<file path="config.mk">
export PLATFORM = ihp-sg13g2
export DESIGN_NAME = axistream_snooper
export DESIGN_NICKNAME = d
export VERILOG_FILES = /design/src/rtl/axistream_snooper.sv
export SDC_FILE = /design/constraint.sdc
export NUM_CORES = 1
export LEC_CHECK = 0
export BUFFER_PORTS_ARGS = -buffer_cell sg13g2_buf_2
export CELL_PAD_IN_SITES_DETAIL_PLACEMENT = 1
export CELL_PAD_IN_SITES_GLOBAL_PLACEMENT = 2
export CORE_ASPECT_RATIO = 1.25
export CORE_MARGIN = 20
export CORE_UTILIZATION = 34
export CTS_BUF_LIST = sg13g2_buf_16
export CTS_CLUSTER_SIZE = 5
export DETAILED_ROUTE_END_ITERATION = 8
export PLACE_DENSITY = 0.82
export SYNTH_ARGS = -nofsm -noshare
export SYNTH_HDL_FRONTEND = slang
export SYNTH_SLANG_ARGS = --single-unit
</file>
<file path="constraint.sdc">
create_clock -name clk -period 1.6 [get_ports clk]
set_clock_uncertainty 0.05 [all_clocks]
set_input_delay 0.16 -clock clk [delete_from_list [all_inputs] [get_ports clk]]
set_output_delay 0.16 -clock clk [all_outputs]
set_load 0.01 [all_outputs]
</file>
<file path="src/rtl/axistream_snooper.sv">
// AXI Stream slave that copies one packet at a time into a packet memory buffer,
// truncating packets longer than the buffer and reporting length on completion.
module axistream_snooper #(
    parameter int DATA_WIDTH = 64,
    parameter int ADDR_WIDTH = 9
) (
    input  logic                  clk,
    input  logic                  rst_n,
    input  logic [DATA_WIDTH-1:0] TDATA,
    input  logic                  TVALID,
    input  logic                  TLAST,
    output logic                  TREADY,
    output logic [ADDR_WIDTH-1:0] snooper_wr_addr,
    output logic [DATA_WIDTH-1:0] snooper_wr_data,
    output logic                  snooper_wr_en,
    output logic                  snooper_done,
    output logic [ADDR_WIDTH:0]   len_from_snooper,
    output logic                  snooper_truncated,
    input  logic                  ready_for_snooper,
    output logic [2:0]            o_dbg_state
);

    // Handshake: a beat happens in any cycle where TVALID and TREADY are both
    // high at the rising edge; TDATA/TLAST are only looked at on beats.

    typedef enum logic [2:0] {
        S_IDLE  = 3'd0,
        S_RECV  = 3'd1,
        S_DROP  = 3'd2,
        S_FLUSH = 3'd3,
        S_DONE  = 3'd4
    } state_t;

    localparam logic [ADDR_WIDTH:0] MAX_COUNT = {1'b1, {ADDR_WIDTH{1'b0}}};
    localparam logic [ADDR_WIDTH:0] ONE_COUNT = {{ADDR_WIDTH{1'b0}}, 1'b1};

    state_t                r_state;
    state_t                w_next;
    logic [ADDR_WIDTH:0]   r_count;
    logic                  r_trunc;
    logic                  w_tready;
    logic                  w_beat;
    logic [ADDR_WIDTH:0]   w_count_inc;
    logic                  w_fills_buffer;

    // Once a packet has started the buffer is ours, so ready_for_snooper only
    // matters while idle.
    always_comb begin
        w_tready = 1'b0;
        case (r_state)
            S_IDLE:  w_tready = ready_for_snooper;
            S_RECV:  w_tready = 1'b1;
            S_DROP:  w_tready = 1'b1;
            default: w_tready = 1'b0;
        endcase
    end

    assign TREADY         = w_tready;
    assign w_beat         = TVALID && w_tready;
    assign w_count_inc    = r_count + ONE_COUNT;
    assign w_fills_buffer = (w_count_inc == MAX_COUNT);

    always_ff @(posedge clk or negedge rst_n) begin
        if (!rst_n) begin
            r_state <= S_IDLE;
        end else begin
            r_state <= w_next;
        end
    end

    always_comb begin
        w_next = r_state;
        case (r_state)
            S_IDLE: begin
                if (w_beat) begin
                    w_next = TLAST ? S_FLUSH : S_RECV;
                end
            end
            S_RECV: begin
                if (w_beat) begin
                    if (TLAST) begin
                        w_next = S_FLUSH;
                    end else if (w_fills_buffer) begin
                        w_next = S_DROP;
                    end
                end
            end
            S_DROP: begin
                if (w_beat && TLAST) begin
                    w_next = S_FLUSH;
                end
            end
            S_FLUSH: w_next = S_DONE;
            S_DONE:  w_next = S_IDLE;
            default: w_next = S_IDLE;
        endcase
    end

    always_ff @(posedge clk or negedge rst_n) begin
        if (!rst_n) begin
            r_count         <= '0;
            r_trunc         <= 1'b0;
            snooper_wr_en   <= 1'b0;
            snooper_wr_addr <= '0;
            snooper_wr_data <= '0;
        end else begin
            snooper_wr_en <= 1'b0;
            case (r_state)
                S_IDLE: begin
                    if (w_beat) begin
                        snooper_wr_en   <= 1'b1;
                        snooper_wr_addr <= '0;
                        snooper_wr_data <= TDATA;
                        r_count         <= ONE_COUNT;
                        r_trunc         <= 1'b0;
                    end
                end
                S_RECV: begin
                    if (w_beat) begin
                        snooper_wr_en   <= 1'b1;
                        snooper_wr_addr <= r_count[ADDR_WIDTH-1:0];
                        snooper_wr_data <= TDATA;
                        r_count         <= w_count_inc;
                        // Filling the buffer without TLAST means more flits follow.
                        if (!TLAST && w_fills_buffer) begin
                            r_trunc <= 1'b1;
                        end
                    end
                end
                S_DONE: begin
                    r_count <= '0;
                    r_trunc <= 1'b0;
                end
                default: begin
                end
            endcase
        end
    end

    assign snooper_done      = (r_state == S_DONE);
    assign len_from_snooper  = snooper_done ? r_count : '0;
    assign snooper_truncated = snooper_done && r_trunc;
    assign o_dbg_state       = r_state;

endmodule

</file>
==> results of run 1 <==
[cell families after synthesis]
group | Yosys count
buf+inv | 28
flops | 88
simple gates | 78
mux | 66
compound gates | 31
[cell type report]
cell class                 count  area (µm²)
sequential                    88        4311
multi-input combinational    175        2250
clock inverter                 8       43.55
inverter                      12       78.02
fill                        1290       10610
timing repair buffer         197        1724
clock buffer                  17       771.1
[layer usage]
metal	part of all wire, %	track usage (%)
Metal5	0	0
Metal2	56	18.07
Metal3	43	10.16
Metal4	1.4	0
[where the power goes]
part	total (W)	switching [W]	internal, W
Combinational	0.00226	0.00105	0.00120
Sequential	0.00457	0.000330	0.00424
Clock	0.00223	0.000683	0.00155
Total	0.00905	0.00207	0.00699
[stage by stage]
step | total power, W | utilization (%) | hold WS [ps] | cell area (µm²)
2_1_floorplan | 0.005909 | - | 207.0 | 6989
3_3_place_gp | 0.006809 | 42.22 | 223.0 | 8355
4_1_cts | 0.009157 | 46.38 | 61.37 | 9177
6_report | 0.009054 | 46.38 | 77.41 | 9177
3_5_place_dp | 0.006879 | 42.22 | 226.3 | 8355
5_1_grt | 0.009450 | 46.38 | 31.47 | 9177
[placed cells by master (no fill, tap or decap)]
master	n
nor2b_1	1
o21ai_1	19
or4_1	1
nand3b_1	4
and2_1	12
buf_1	35
or2_1	2
nand2_1	19
nand4_1	6
dfrbpq_1	88
and4_1	1
nor2_1	8
inv_8	1
nand2b_1	4
a21o_1	3
nor3_1	6
a22oi_1	1
mux2_1	66
or3_1	5
a221oi_1	7
buf_16	17
inv_1	19
nand3_1	8
a21oi_1	1
buf_2	162
nor3_2	1
[worst max-delay path by stage]
stage                        start                  end  depth (start not counted)
finish              o_dbg_state[0]  len_from_snooper[4]                          5
global route        o_dbg_state[0]  snooper_wr_data[45]                          6
CTS                 o_dbg_state[0]  len_from_snooper[3]                          5
detailed placement  o_dbg_state[0]  snooper_wr_data[45]                          6
global placement    o_dbg_state[0]  snooper_wr_data[51]                          6
floorplan           o_dbg_state[0]   snooper_wr_data[0]                          8
[flip-flops by register name, indices dropped and copies added, names as in the netlist]
| name | flops |
|---|---|
| snooper_wr_addr | 9 |
| r_trunc | 1 |
| r_count | 10 |
| snooper_wr_en | 1 |
| snooper_wr_data | 64 |
| o_dbg_state | 3 |
[worst max-delay path, delay by kind of cell (launching register included)]
family | cells | cell delay, ps
buffers and inverters | 3 | 440
DFF | 1 | 230
and+or+nand+nor | 2 | 350
==> impl_metrics.toml, run 1 <==
[clock_network]
clk_latency_ps = 210
cts_resized = 1
clockBufferDepth = 2
cts_buffers = 17
htree_levels = 4
cts_setup_buffers = 0
tritoncts = "done"
cts_hold_buf = 0
clock_sinks = 88
root_buffer = "buf_16"
path_clk_slew_ps = 20

[synth]
syn-instance-count = 291
yosysTopAreaCellShare_pct = 61.68
ys_seq_area_share_pct = 61.68
avgSynthCellArea_um2 = 24.02
yosysMostFrequentCell = "dfrbpq_1"
ys_seq_elements = 88
synth_comb_area_leader = "multiplexers"
synth_nets = 360
synth_ff_type = "dfrbpq_1"
ys_top_cells_by_count = "88 x dfrbpq_1, 66 x mux2_1, 19 x nand2_1, 19 x o21ai_1, 12 x and2_1"
muxShareOfSynthArea_pct = 17.13
synth_area_leaders = "dfrbpq_1 62%, mux2_1 17%, buf_16 3.2%"
syn_area_um2 = 6989
synthXorXnorAreaFrac_pct = 0
synth_compound_gate_area_share_pct = 4.750
synth_warnings = 1
synth_cell_type_count = 27
yosys.area_share.simple_pct = 10.20
synth_area_leader_cell = "dfrbpq_1"

[die]
start_util_pct = 35.32
dieArea_um2 = 33700
die_w_um = 168.2
io_pins = 159
coreArea_um2 = 19790
die_y_um = 200.3
taps = 0
rows = 41

[placement]
gp_congestion = 0.5602
place_hpwl_um = 13690
portBuffers = 158
dp_cells = 472
preCtsSetupSlack_ps = 138.9

[routing]
wl_metal4_um = 234
wl_um = 16860
wl_metal2_um = 9375
ant_nets = 0
drt-pass1-iter-count = 4
dr_wl_metal3_um = 7251
drc = 0
dr.first_iter.drc_count = 121
avgRoutedWirePerCell_um = 33.93
vias = 2912
vias_per_cell = 5.859

[worst_hold_path]
holdPathStages = 2
min_path_type = "in -> reg"
worstHoldStart = "TDATA[16]"
whs_endpoint = "snooper_wr_data[16]"

[critical_path]
crit_path_top_delay_cell = "dfrbpq_1"
path_common_cell = "buf_2"
reg2reg_from = "o_dbg_state[0]"
cp_data_required_time_ps = 1390
worstSetupStartpointType = "flop"
r2r_setup_slack_ps = 170
slowest_delay_ps = 230
cp-end-kind = "output port"
path_cells = "buf_2 -> nor3_2 -> buf_1 -> and2_1 -> buf_2"
path_max_fanout = 8
rr_worst_depth = 6
worstSetupPathType = "reg -> out"
arrival_ps = 1230
r2r-end = "snooper_wr_data[45]"

[timing]
grt_setup_unrepaired = "false"
timing_max_transition_violations_final = 0
worst_slack_ps = 160.2
final.setup.tns_ps = 0
tightestPinTransition_ps = 254.9
setup_viol = 0
finalHoldViolCount = 0
drv_fanout = 1
max_freq_ghz = 0.6945
slew-limit-headroom_pct = 89.84
finalCriticalPeriod_ps = 1440
timing.final.crit_share_pct = 89.99

[final_layout]
finalNonFillerCells = 497
layout.nets = 560
layout-drive-gt1-share_pct = 36.42
area_growth_pct = 31.31
antennaDiodeCount = 0

[run_status]
status = "complete, but fails checks"
violations = "max-fanout violations"

[job]
maxCapViolations = 0

[pwr]
leakage_nw = 688.8
peakVddDrop_v = 0.007685
power_density_nw_per_um2 = 986.5

[global_routing]
grt_pass1_wl_um = 24520
first_global_vias = 3143
antenna_found_initial = 0
grt_max_degree = 17
grt_usage_pct = 6.803
grt_overflow = 0
Power figures use the tool's default switching activity.
==> inputs of run 2 (changes only) <==
--- a/config.mk
+++ b/config.mk
@@ -12,9 +12,8 @@
 export CORE_MARGIN = 20
 export CORE_UTILIZATION = 34
 export CTS_BUF_LIST = sg13g2_buf_16
-export CTS_CLUSTER_SIZE = 5
 export DETAILED_ROUTE_END_ITERATION = 8
-export PLACE_DENSITY = 0.82
+export PLACE_DENSITY = 0.78
 export SYNTH_ARGS = -nofsm -noshare
 export SYNTH_HDL_FRONTEND = slang
 export SYNTH_SLANG_ARGS = --single-unit
==> impl_metrics.toml, run 2 (same netlist as run 1, synthesis figures left out) <==
[run_status]
status = "complete, but fails checks"
violations = "max-fanout violations"

[routing]
drc = 0
avgRoutedWirePerCell_um = 33.52
dr.first_iter.drc_count = 106
wl_um = 16760
vias_per_cell = 5.654
wl_metal2_um = 8647
ant_nets = 0
wl_metal4_um = 91
dr_wl_metal3_um = 8019
vias = 2827
drt-pass1-iter-count = 4

[pwr]
p_sw_w = 0.002063
power_density_nw_per_um2 = 985.1
peakVddDrop_v = 0.006159
leakage_nw = 686.4
comb_power_share_pct = 25.0
p_int_w = 0.006993
pwr-share-clk_pct = 24.6
seq_power_share_pct = 50.4
p_sw_share_pct = 22.78

[final_layout]
regMostFlops = "snooper_wr_data"
top_regs = "snooper_wr_data: 64 flops, r_count: 10 flops, snooper_wr_addr: 9 flops"
area_growth_pct = 31.54
antennaDiodeCount = 0
fin_util_pct = 46.46
layout.nets = 563
final_common_cell = "buf_2"
layout_common_cells = "163 x buf_2, 88 x dfrbpq_1, 66 x mux2_1"
n_fill_cell = 1303
layout-drive-gt1-share_pct = 36.20
largest_reg_flops = 64

[timing]
timing.final.crit_share_pct = 91.00
slew-limit-headroom_pct = 85.33
drv_fanout = 1
grt_setup_unrepaired = "false"
finalCriticalPeriod_ps = 1456
timing_max_transition_violations_final = 0
final.setup.tns_ps = 0
max_freq_ghz = 0.6868
tightestPinTransition_ps = 368.0
setup_viol = 0
finalHoldViolCount = 0

[clock_network]
cts_resized = 0
cts_buffers = 17
htree_levels = 4
clk_latency_ps = 210
root_buffer = "buf_16"
path_clk_slew_ps = 30
cts_setup_buffers = 0
clockBufferDepth = 2
clock_sinks = 88
cts_hold_buf = 0
tritoncts = "done"

[critical_path]
worstSetupPathType = "reg -> reg"
cp-end-kind = "flop"
worstSetupStartpointType = "flop"
slowest_delay_ps = 300
path_max_fanout = 6
crit_path_top_delay_cell = "nand3_1"
path_common_cell = "buf_1"
path_cells = "buf_1 -> nor2b_1 -> nand3_1 -> buf_1 -> or3_1 -> a21oi_1"
arrival_ps = 1490
cp_data_required_time_ps = 1630

[global_routing]
grt_overflow = 0
grt_usage_pct = 6.777
first_global_vias = 3201
grt_pass1_wl_um = 24800
antenna_found_initial = 0
grt_max_degree = 17

[placement]
place_hpwl_um = 13840
gp_congestion = 0.5768
portBuffers = 158

[die]
rows = 41
die_w_um = 168.2
taps = 0
dieArea_um2 = 33700
start_util_pct = 35.32
coreArea_um2 = 19790
io_pins = 159
die_y_um = 200.3

[job]
maxCapViolations = 0

[worst_hold_path]
min_path_type = "in -> reg"
-- run 2: final cells by class --
class	instances	area, µm²	share of cell area, %
clock buffer	17	771.1	8.388
clock inverter	8	43.55	0.4737
inverter	12	78.02	0.8486
multi-input combinational	175	2243	24.39
sequential	88	4311	46.89
timing repair buffer	200	1747	19.01
-- run 2: per-layer routing --
layer,track usage [%],vias up,part of all wire [%]
Metal2,16.71,1315,52
Metal3,11.09,6,48
Metal4,0,0,0.54
Metal1,-,1506,-
Metal5,0,-,0
-- run 2: worst max-delay path, delay by kind of cell (launching register included) --
kind            cells  cell delay, ps
buf+inv             2             340
compound gates      1              70
simple gates        3             650
flops               1             210
-- run 2: final timing paths --
path	startpoint	end	slack [ps]	depth (start not counted)
worst max-delay path	o_dbg_state[0]	o_dbg_state[1]	140	6
worst min-delay path	TDATA[60]	snooper_wr_data[60]	90	2
worst max register to register	o_dbg_state[0]	o_dbg_state[1]	140	6
worst min register to register	snooper_wr_addr[7]	snooper_wr_addr[7]	230	2
max in group asynchronous	rst_n	snooper_wr_data[60]	820	3
min in group asynchronous	rst_n	snooper_wr_data[11]	280	2
-- run 2: power by group through the flow --
stage	Clock [W]	Combinational (W)	Sequential, W
finish	0.00223	0.00227	0.00456
global route	0.00234	0.00246	0.00464
CTS	0.00225	0.00231	0.00458
detailed placement	0	0.00230	0.00460
global placement	0	0.00227	0.00457
floorplan	0	0.00121	0.00470
-- run 2: per-stage QoR --
step	cells	worst slack [ps]	area (µm²)	hold slack (ps)	total power, W
4_1_cts	500	128.0	9194	66.53	0.009144
3_3_place_gp	475	178.1	8379	222.2	0.006834
6_report	500	144.1	9194	85.72	0.009057
2_1_floorplan	291	458.3	6989	207.0	0.005909
5_1_grt	500	33.31	9194	61.86	0.009450
3_5_place_dp	475	140.6	8379	227.8	0.006894
